$ cat src/rtl/dram2gb_loader.sv
// dram2gb_loader: streams batches from a memory read port into a ping-pong global buffer
module dram2gb_loader #(
  parameter int BATCH_SIZE      = 128,
  parameter int ADDR_WIDTH      = 32,
  parameter int DATA_WIDTH      = 32,
  parameter int MAX_OUTSTANDING = 8
) (
  input  logic                          clock,
  input  logic                          reset_n,
  input  logic                          start,
  input  logic [ADDR_WIDTH-1:0]         base_addr,
  input  logic [15:0]                   num_batches,
  output logic                          mem_req_valid,
  input  logic                          mem_req_ready,
  output logic [ADDR_WIDTH-1:0]         mem_req_addr,
  input  logic                          mem_rsp_valid,
  input  logic [DATA_WIDTH-1:0]         mem_rsp_data,
  output logic                          gb_wr_en,
  output logic                          gb_wr_bank,
  output logic [$clog2(BATCH_SIZE)-1:0] gb_wr_addr,
  output logic [DATA_WIDTH-1:0]         gb_wr_data,
  output logic [1:0]                    batch_valid,
  input  logic [1:0]                    batch_release,
  output logic                          busy,
  output logic                          done
);
  localparam int IW = $clog2(BATCH_SIZE);
  localparam int OW = $clog2(MAX_OUTSTANDING) + 1;
  localparam logic [IW:0]           BS_C  = (IW+1)'(BATCH_SIZE);
  localparam logic [IW-1:0]         LAST  = IW'(BATCH_SIZE - 1);
  localparam logic [OW-1:0]         MAX_O = OW'(MAX_OUTSTANDING);
  localparam logic [ADDR_WIDTH-1:0] STEP  = ADDR_WIDTH'(DATA_WIDTH / 8);

  typedef enum logic [1:0] {IDLE, FETCH, WAIT_BANK, FINISH} state_t;

  state_t                state, state_nx;
  logic                  bank;
  logic [IW:0]           req_cnt;
  logic [IW-1:0]         rsp_idx;
  logic [OW-1:0]         outstanding;
  logic [15:0]           batch_cnt, num_r;
  logic [ADDR_WIDTH-1:0] addr_r;
  logic                  accept, fire, batch_done, last_batch, next_taken;

  assign accept        = start && state == IDLE;
  assign fire          = mem_req_valid && mem_req_ready;
  assign batch_done    = state == FETCH && gb_wr_en && gb_wr_addr == LAST;
  assign last_batch    = batch_cnt + 16'd1 == num_r;
  assign next_taken    = batch_valid[~bank] && !batch_release[~bank];
  assign mem_req_valid = state == FETCH && outstanding < MAX_O && req_cnt < BS_C;
  assign mem_req_addr  = addr_r;
  assign busy          = state != IDLE;
  assign done          = state == FINISH;

  // next-state selection; a bank released in the deciding cycle counts as free
  always_comb begin
    state_nx = state;
    if (state == IDLE && start)
      state_nx = num_batches == 16'd0 ? FINISH : (batch_valid[0] && !batch_release[0]) ? WAIT_BANK : FETCH;
    if (batch_done)
      state_nx = last_batch ? FINISH : next_taken ? WAIT_BANK : FETCH;
    if (state == WAIT_BANK && batch_valid[bank] && batch_release[bank])
      state_nx = FETCH;
    if (state == FINISH)
      state_nx = IDLE;
  end

  // state register
  always_ff @(posedge clock or negedge reset_n)
    if (!reset_n) state <= IDLE;
    else state <= state_nx;

  // job bookkeeping: addresses, per-batch counters, in-flight count, bank pointer
  always_ff @(posedge clock or negedge reset_n)
    if (!reset_n) begin
      addr_r      <= '0;
      num_r       <= '0;
      bank        <= 1'b0;
      req_cnt     <= '0;
      rsp_idx     <= '0;
      batch_cnt   <= '0;
      outstanding <= '0;
    end else if (accept) begin
      addr_r      <= base_addr;
      num_r       <= num_batches;
      bank        <= 1'b0;
      req_cnt     <= '0;
      rsp_idx     <= '0;
      batch_cnt   <= '0;
      outstanding <= '0;
    end else begin
      if (fire) addr_r <= addr_r + STEP;
      outstanding <= outstanding + OW'(fire) - OW'(mem_rsp_valid);
      if (mem_rsp_valid) rsp_idx <= rsp_idx + IW'(1);
      if (batch_done) begin
        bank      <= ~bank;
        req_cnt   <= '0;
        batch_cnt <= batch_cnt + 16'd1;
      end else if (fire) req_cnt <= req_cnt + (IW+1)'(1);
    end

  // registered global-buffer write of each response
  always_ff @(posedge clock or negedge reset_n)
    if (!reset_n) begin
      gb_wr_en   <= 1'b0;
      gb_wr_bank <= 1'b0;
      gb_wr_addr <= '0;
      gb_wr_data <= '0;
    end else begin
      gb_wr_en <= mem_rsp_valid;
      if (mem_rsp_valid) begin
        gb_wr_bank <= bank;
        gb_wr_addr <= rsp_idx;
        gb_wr_data <= mem_rsp_data;
      end
    end

  // bank-full flags: set on batch completion, cleared by consumer release
  always_ff @(posedge clock or negedge reset_n)
    if (!reset_n) batch_valid <= 2'b00;
    else batch_valid <= (batch_valid & ~batch_release) | (batch_done ? {bank, ~bank} : 2'b00);
endmodule
$ cat config.mk
export PLATFORM = asap7
export DESIGN_NAME = dram2gb_loader
export DESIGN_NICKNAME = d
export VERILOG_FILES = /design/src/rtl/dram2gb_loader.sv
export SDC_FILE = /design/constraint.sdc
export NUM_CORES = 1
export LEC_CHECK = 0
export BUFFER_PORTS_ARGS = -buffer_cell BUFx2_ASAP7_75t_R
export CORE_AREA = 1.5 1.5 14.4 14.6
export CORNER = TC
export CTS_BUF_LIST = BUFx2_ASAP7_75t_R BUFx4_ASAP7_75t_R BUFx8_ASAP7_75t_R
export DETAILED_ROUTE_END_ITERATION = 7
export DIE_AREA = 0 0 15.9 16.1
export GPL_ROUTABILITY_DRIVEN = 0
export PLACE_DENSITY = 0.95
export SLEW_MARGIN = 5
export SYNTH_ARGS = -nofsm -noshare
export SYNTH_HDL_FRONTEND = slang
export SYNTH_SLANG_ARGS = --single-unit
$ cat constraint.sdc
# times in ps, capacitances in fF
create_clock -name clock -period 586 [get_ports clock]
set_input_delay 117.2 -clock clock [delete_from_list [all_inputs] [get_ports clock]]
set_output_delay 117.2 -clock clock [all_outputs]
set_load 1 [all_outputs]
==> flow_summary.json, run 1 <==
{
  "clk_pin_slew_ps": 15,
  "tns_ps": 0,
  "yosysWarnings": 1,
  "insertion_delay_ps": 79,
  "finalClockSkew_ps": 5.882,
  "synth-simple-area-share_pct": 19.46,
  "dp_slack_ps": 138.7,
  "rrSetupSlack_ps": 133,
  "overflow": 0,
  "fin_util_pct": 74.22,
  "r2r_end": "state[0]",
  "drv_slew": 0,
  "start_util_pct": 60.60,
  "num_rows": 48,
  "reg2reg_from": "batch_cnt[2]",
  "cellPowerDensity_mw_per_mm2": 8233,
  "groute.usage.overall_pct": 10.46,
  "dr.pass1.iters": 4,
  "cp_max_fo": 12,
  "arrival_ps": 511,
  "cts_setup_buffers": 0,
  "cts_buffers": 17,
  "max_cap_violations": 0,
  "clk_path_buf_depth": 2,
  "layout-drive-gt1-share_pct": 35.29,
  "rsz0062_at_grt": "false",
  "syn_avg_cell_area_um2": 0.1430,
  "hold_buffers": 0,
  "synth_top_cell_area_share_pct": 48.45,
  "worstMarginPinSlew_ps": 231.9,
  "setup_viol": 0,
  "viasPerCell": 6.884,
  "pin_count": 165,
  "synthXorXnorAreaFrac_pct": 6.832,
  "endpoint": "state[0]",
  "synth_cell_types": 30,
  "die_w_um": 15.90,
  "endpoint_kind": "flip-flop",
  "grt_max_degree": 72,
  "synth_comb_area_leader": "simple AND/OR/NAND/NOR gates",
  "fin_nets": 1078,
  "layout_min_cycle_time_ps": 452.7,
  "timing.final.crit_share_pct": 77.25,
  "syn_area_um2": 100.9,
  "die-height_um": 16.10,
  "crit_path_start_kind": "flip-flop",
  "drc": 0,
  "ir_drop_uv": 2626,
  "detail-route-antenna-nets": 0,
  "hpwl_um": 1626,
  "synth_seq_cells": 129,
  "max_freq_mhz": 2209,
  "htreeDepth": 4,
  "grt_pass1_vias": 7150,
  "hp-class": "in -> reg",
  "synth_compound_area_share_pct": 18.24,
  "clockRootBuffer": "BUFx4",
  "wl_per_cell_um": 1.983,
  "grt_pass1_wl_um": 3483,
  "syn-instance-count": 706,
  "stdcell_area_um2": 123.6,
  "fin_ws_ps": 133.3,
  "seq_area_frac_synth_pct": 48.45,
  "critPathKind": "reg -> reg",
  "r2r_cells": 7,
  "numPortBuffers": 164,
  "startpoint": "batch_cnt[2]",
  "cts_tree": "built",
  "synthAdderAreaFrac_pct": 0.2022,
  "leakage_nw": 82.76,
  "critPathRequiredTime_ps": 644,
  "num_vias": 7566,
  "wirelength_um": 2179,
  "cts.repair.resized": 0,
  "cts_sinks": 129,
  "place_area_um2": 119.4,
  "antenna_cells": 0,
  "syn_to_final_growth_pct": 22.48,
  "coreArea_um2": 166.6,
  "fp.dieArea_um2": 256.0,
  "hold_viol": 0,
  "outcome": "finished clean",
  "drt_iter0_markers": 248,
  "yosysTopAreaCell": "DFFASRHQNx1",
  "synth_area_leaders": "DFFASRHQNx1 48%, AO21x1 8.7%, AND2x2 4.6%",
  "maxSlewHeadroom_pct": 27.55
}
## routing by layer
layer | up-vias | global-route usage [%] | wire length [um] | share of wire [%]
M2 | 4020 | 22.84 | 681 | 31
M5 | 0 | 4.339 | 137 | 6.3
M4 | 123 | 3.787 | 302 | 14
M7 | - | 0 | 0 | 0
M3 | 629 | 20.54 | 1058 | 49
M6 | 0 | 0 | 0 | 0
M1 | 2794 | - | - | -
## registers in the layout (all words and copies together) (netlist names)
name,count
req_cnt,8
batch_valid,2
gb_wr_bank,1
bank,1
outstanding,4
num_r,16
state,2
gb_wr_en,1
batch_cnt,16
rsp_idx,7
gb_wr_data,32
mem_req_addr,32
gb_wr_addr,7
## kinds of logic (layout without fill, tap and decap cells)
family / after synthesis / in the layout
adders and majority gates: 1 / 1
DFF: 129 / 129
AOI/OAI and AO/OA: 185 / 185
and+or+nand+nor: 216 / 216
other: 1 / 129
xor gates and xnor gates: 43 / 43
buffers and inverters: 131 / 300
## placed cells by master, fill, tap and decap left out, types with 3 or more instances in the layout
| cell type | netlist | layout |
|---|---|---|
| OR2x2 | 21 | 21 |
| INVx2 | 0 | 3 |
| BUFx3 | 1 | 8 |
| AND2x2 | 53 | 53 |
| XOR2x2 | 18 | 18 |
| INVx3 | 0 | 4 |
| INVx4 | 0 | 3 |
| AND4x1 | 3 | 3 |
| TIEHIx1 | 1 | 129 |
| DFFASRHQNx1 | 129 | 129 |
| OA211x2 | 7 | 7 |
| AO32x1 | 14 | 14 |
| BUFx8 | 0 | 18 |
| INVx1 | 96 | 96 |
| OAI21x1 | 29 | 29 |
| NAND2x1 | 26 | 26 |
| OA21x2 | 26 | 26 |
| OR3x1 | 29 | 29 |
| AOI21x1 | 5 | 5 |
| XNOR2x2 | 25 | 25 |
| NOR2x1 | 27 | 27 |
| BUFx2 | 33 | 166 |
| OR4x1 | 23 | 23 |
| OR5x1 | 9 | 9 |
| AND3x1 | 23 | 23 |
| AO21x1 | 100 | 100 |
## report_power, final
| group | switching (mW) | internal, mW |
|---|---|---|
| sequential | 0.0731 | 0.311 |
| combinational | 0.188 | 0.228 |
| clock | 0.100 | 0.117 |
| total | 0.362 | 0.656 |
## stage by stage
stage / instances / hold slack, ps / total power [mW]
floorplan: 834 / 57.10 / 0.7044
global placement: 1067 / 58.99 / 0.7956
detailed placement: 1067 / 59.93 / 0.8040
CTS: 1099 / 49.86 / 1.019
global route: 1099 / 46.63 / 1.054
finish: 1099 / 51.93 / 1.018
## Yosys cell counts
master / instances
AO32x1: 14
AND2x2: 53
AND3x1: 23
NAND2x1: 26
OR5x1: 9
AO22x1: 1
AND4x1: 3
BUFx2: 33
BUFx6f: 1
FAx1: 1
DFFASRHQNx1: 129
AO221x1: 1
OAI22x1: 1
AND5x1: 1
OR3x1: 29
BUFx3: 1
AO21x1: 100
OA21x2: 26
INVx1: 96
XOR2x2: 18
XNOR2x2: 25
OR2x2: 21
OA211x2: 7
OR4x1: 23
TIEHIx1: 1
NOR3x1: 1
AOI211x1: 1
OAI21x1: 29
AOI21x1: 5
NOR2x1: 27
## worst min path at each step
| stage | startpoint | end | slack, ps | cells after the start |
|---|---|---|---|---|
| CTS | batch_release[1] | batch_valid[1] | 50 | 2 |
| finish | batch_release[1] | batch_valid[1] | 52 | 2 |
| detailed placement | batch_valid[1] | batch_valid[1] | 60 | 1 |
| floorplan | batch_valid[1] | batch_valid[1] | 57 | 1 |
| global placement | batch_valid[1] | batch_valid[1] | 59 | 1 |
| global route | batch_release[1] | batch_valid[1] | 47 | 2 |
## critical path, cell delays in order, from the launching register on
cell and delay [ps]:
DFFASRHQNx1 82, OR4x1 70, OR4x1 80, OR4x1 58, XNOR2x2 31, OR5x1 44
OR5x1 48, NAND2x1 15
## cell type report
type	count	area, um^2
Multi-Input combinational cell	445	45.15
Clock buffer	22	3.470
Inverter	96	4.199
Tie cell	129	5.642
Timing Repair Buffer	172	12.73
Clock inverter	10	0.7290
Tap cell	96	2.799
Fill cell	800	42.94
Sequential cell	129	48.90
Note: power is estimated with default switching activity, not from simulation.
==> run 2, diff against run 1 <==
- CORE_AREA: 1.5 1.5 14.4 14.6 -> 1.5 1.5 15 15.2
- DIE_AREA: 0 0 15.9 16.1 -> 0 0 16.5 16.7
- PLACE_DENSITY: 0.95 -> 0.93
- clock period: 586 -> 435 ps (I/O delays scaled with it)
==> flow_summary.json, run 2 (synthesis gave the netlist of run 1 again) <==
{
  "hold_viol": 0,
  "max_freq_mhz": 2549,
  "htreeDepth": 4,
  "cts_sinks": 129,
  "dr.pass1.iters": 4,
  "grt_max_degree": 63,
  "antenna_cells": 0,
  "critPathKind": "reg -> reg",
  "crit_path_frequent_cell": "OR4x1",
  "ir_drop_uv": 3481,
  "drv_slew": 0,
  "clk_pin_slew_ps": 17,
  "endpoint_kind": "flip-flop",
  "cts.repair.resized": 0,
  "num_vias": 7659,
  "wirelength_um": 2216,
  "crit_path_start_kind": "flip-flop",
  "start_util_pct": 55.61,
  "hpwl_um": 1661,
  "coreArea_um2": 181.5,
  "finalClockSkew_ps": 4.815,
  "cts_buffers": 17,
  "internal_power_mw": 0.8806,
  "layout.cells.non_filler": 1117,
  "numPortBuffers": 164,
  "clockRootBuffer": "BUFx4",
  "final_cell_mix": "163 x BUFx2, 129 x DFFASRHQNx1, 129 x TIEHIx1, 100 x AO21x1, 96 x INVx1",
  "p_clk_share_pct": 22.1,
  "fillers": 852,
  "num_rows": 50,
  "place_area_um2": 120.9,
  "grt_pass1_vias": 7182,
  "critPathMaxStageDelay_ps": 66,
  "power_frac_seq_pct": 37.0,
  "hp-class": "in -> reg",
  "switching_share_pct": 36.42,
  "die-height_um": 16.70,
  "timing.final.crit_share_pct": 90.17,
  "outcome": "finished clean",
  "fp.dieArea_um2": 275.6,
  "dp.cells": 1085,
  "worstMarginPinSlew_ps": 181.5,
  "worstPathCellList": "OR4x1, OR4x1, OR4x1, XNOR2x2, OR5x1, OR5x1, NAND2x1",
  "layout-drive-gt1-share_pct": 36.18,
  "pin_count": 165,
  "groute.usage.overall_pct": 9.814,
  "max_cap_violations": 0,
  "cts_tree": "built",
  "stdcell_area_um2": 125.5,
  "insertion_delay_ps": 79,
  "power.switching_mw": 0.5044,
  "cellPowerDensity_mw_per_mm2": 11040,
  "leakage_nw": 86.02,
  "hold_buffers": 0,
  "layout_commonest_cell": "BUFx2",
  "cp_max_fo": 9,
  "maxSlewHeadroom_pct": 43.29,
  "fin_nets": 1092,
  "layout_min_cycle_time_ps": 392.3,
  "die_w_um": 16.50,
  "slowest_stage": "OR4x1",
  "critPathRequiredTime_ps": 493,
  "arrival_ps": 451,
  "rsz0062_at_grt": "false",
  "syn_to_final_growth_pct": 24.31,
  "grt_pass1_wl_um": 3510,
  "overflow": 0,
  "comb_power_share_pct": 40.9,
  "clk_path_buf_depth": 2,
  "setup_viol": 0,
  "wl_per_cell_um": 1.984,
  "drc": 0,
  "detail-route-antenna-nets": 0,
  "cts_setup_buffers": 0,
  "tns_ps": 0,
  "viasPerCell": 6.857,
  "drt_iter0_markers": 147
}
run 2: changes by cell type in the layout (fill, tap and decap cells not counted), sizes merged:
cell / change
INV: +3
BUF: +10
CKINVDC: +1
run 2: power groups by stage:
stage,Clock (mW),Combinational [mW],Sequential (mW)
6_report,0.305,0.567,0.513
5_1_grt,0.320,0.598,0.519
4_1_cts,0.308,0.569,0.512
3_5_place_dp,0,0.566,0.519
3_3_place_gp,0,0.559,0.517
2_1_floorplan,0,0.446,0.503
run 2: metal layers:
metal	GRT usage, %	routed length [um]
M2	21.19	713
M3	19.61	1085
M4	4.082	310
M5	3.331	106
M6	0	0
M7	0	0
run 2: worst max-delay path: cells and delay by family (launching register included):
kind | cells | cell delay, ps
xor+xnor | 1 | 31
flops | 1 | 62
simple gates | 6 | 277
run 2: cell type report:
cell class | instances | area, um^2 | share of cell area [%]
repair buffers | 186 | 14.07 | 11.21
flip-flops and latches | 129 | 48.90 | 38.97
inverters | 96 | 4.199 | 3.347
multi-input cells | 445 | 45.15 | 35.99
tie cells | 129 | 5.642 | 4.497
clock buffers | 18 | 3.076 | 2.452
well taps | 100 | 2.916 | 2.324
clock inverters | 14 | 1.516 | 1.208
run 2: final timing paths:
check | start | endpoint | slack [ps] | cells past startpoint
max in group asynchronous | reset_n | state[1] | 281 | 2
hold reg to reg | batch_valid[1] | batch_valid[1] | 60 | 1
setup / recovery | batch_cnt[7] | state[0] | 43 | 7
setup reg to reg | batch_cnt[7] | state[0] | 43 | 7
min in group asynchronous | reset_n | gb_wr_bank | 24 | 1
hold / removal | batch_release[1] | batch_valid[1] | 21 | 2
run 2: metrics by stage:
| step | util [%] | setup WS [ps] | total power [mW] | hold slack [ps] |
|---|---|---|---|---|
| 6_report | 69.12 | 42.75 | 1.385 | 20.77 |
| 5_1_grt | 69.12 | 32.74 | 1.437 | 15.33 |
| 4_1_cts | 69.12 | 46.11 | 1.389 | 18.15 |
| 3_5_place_dp | 66.59 | 48.87 | 1.085 | 59.88 |
| 3_3_place_gp | 66.59 | 51.17 | 1.076 | 59.36 |
| 2_1_floorplan | - | 20.68 | 0.9489 | 57.10 |
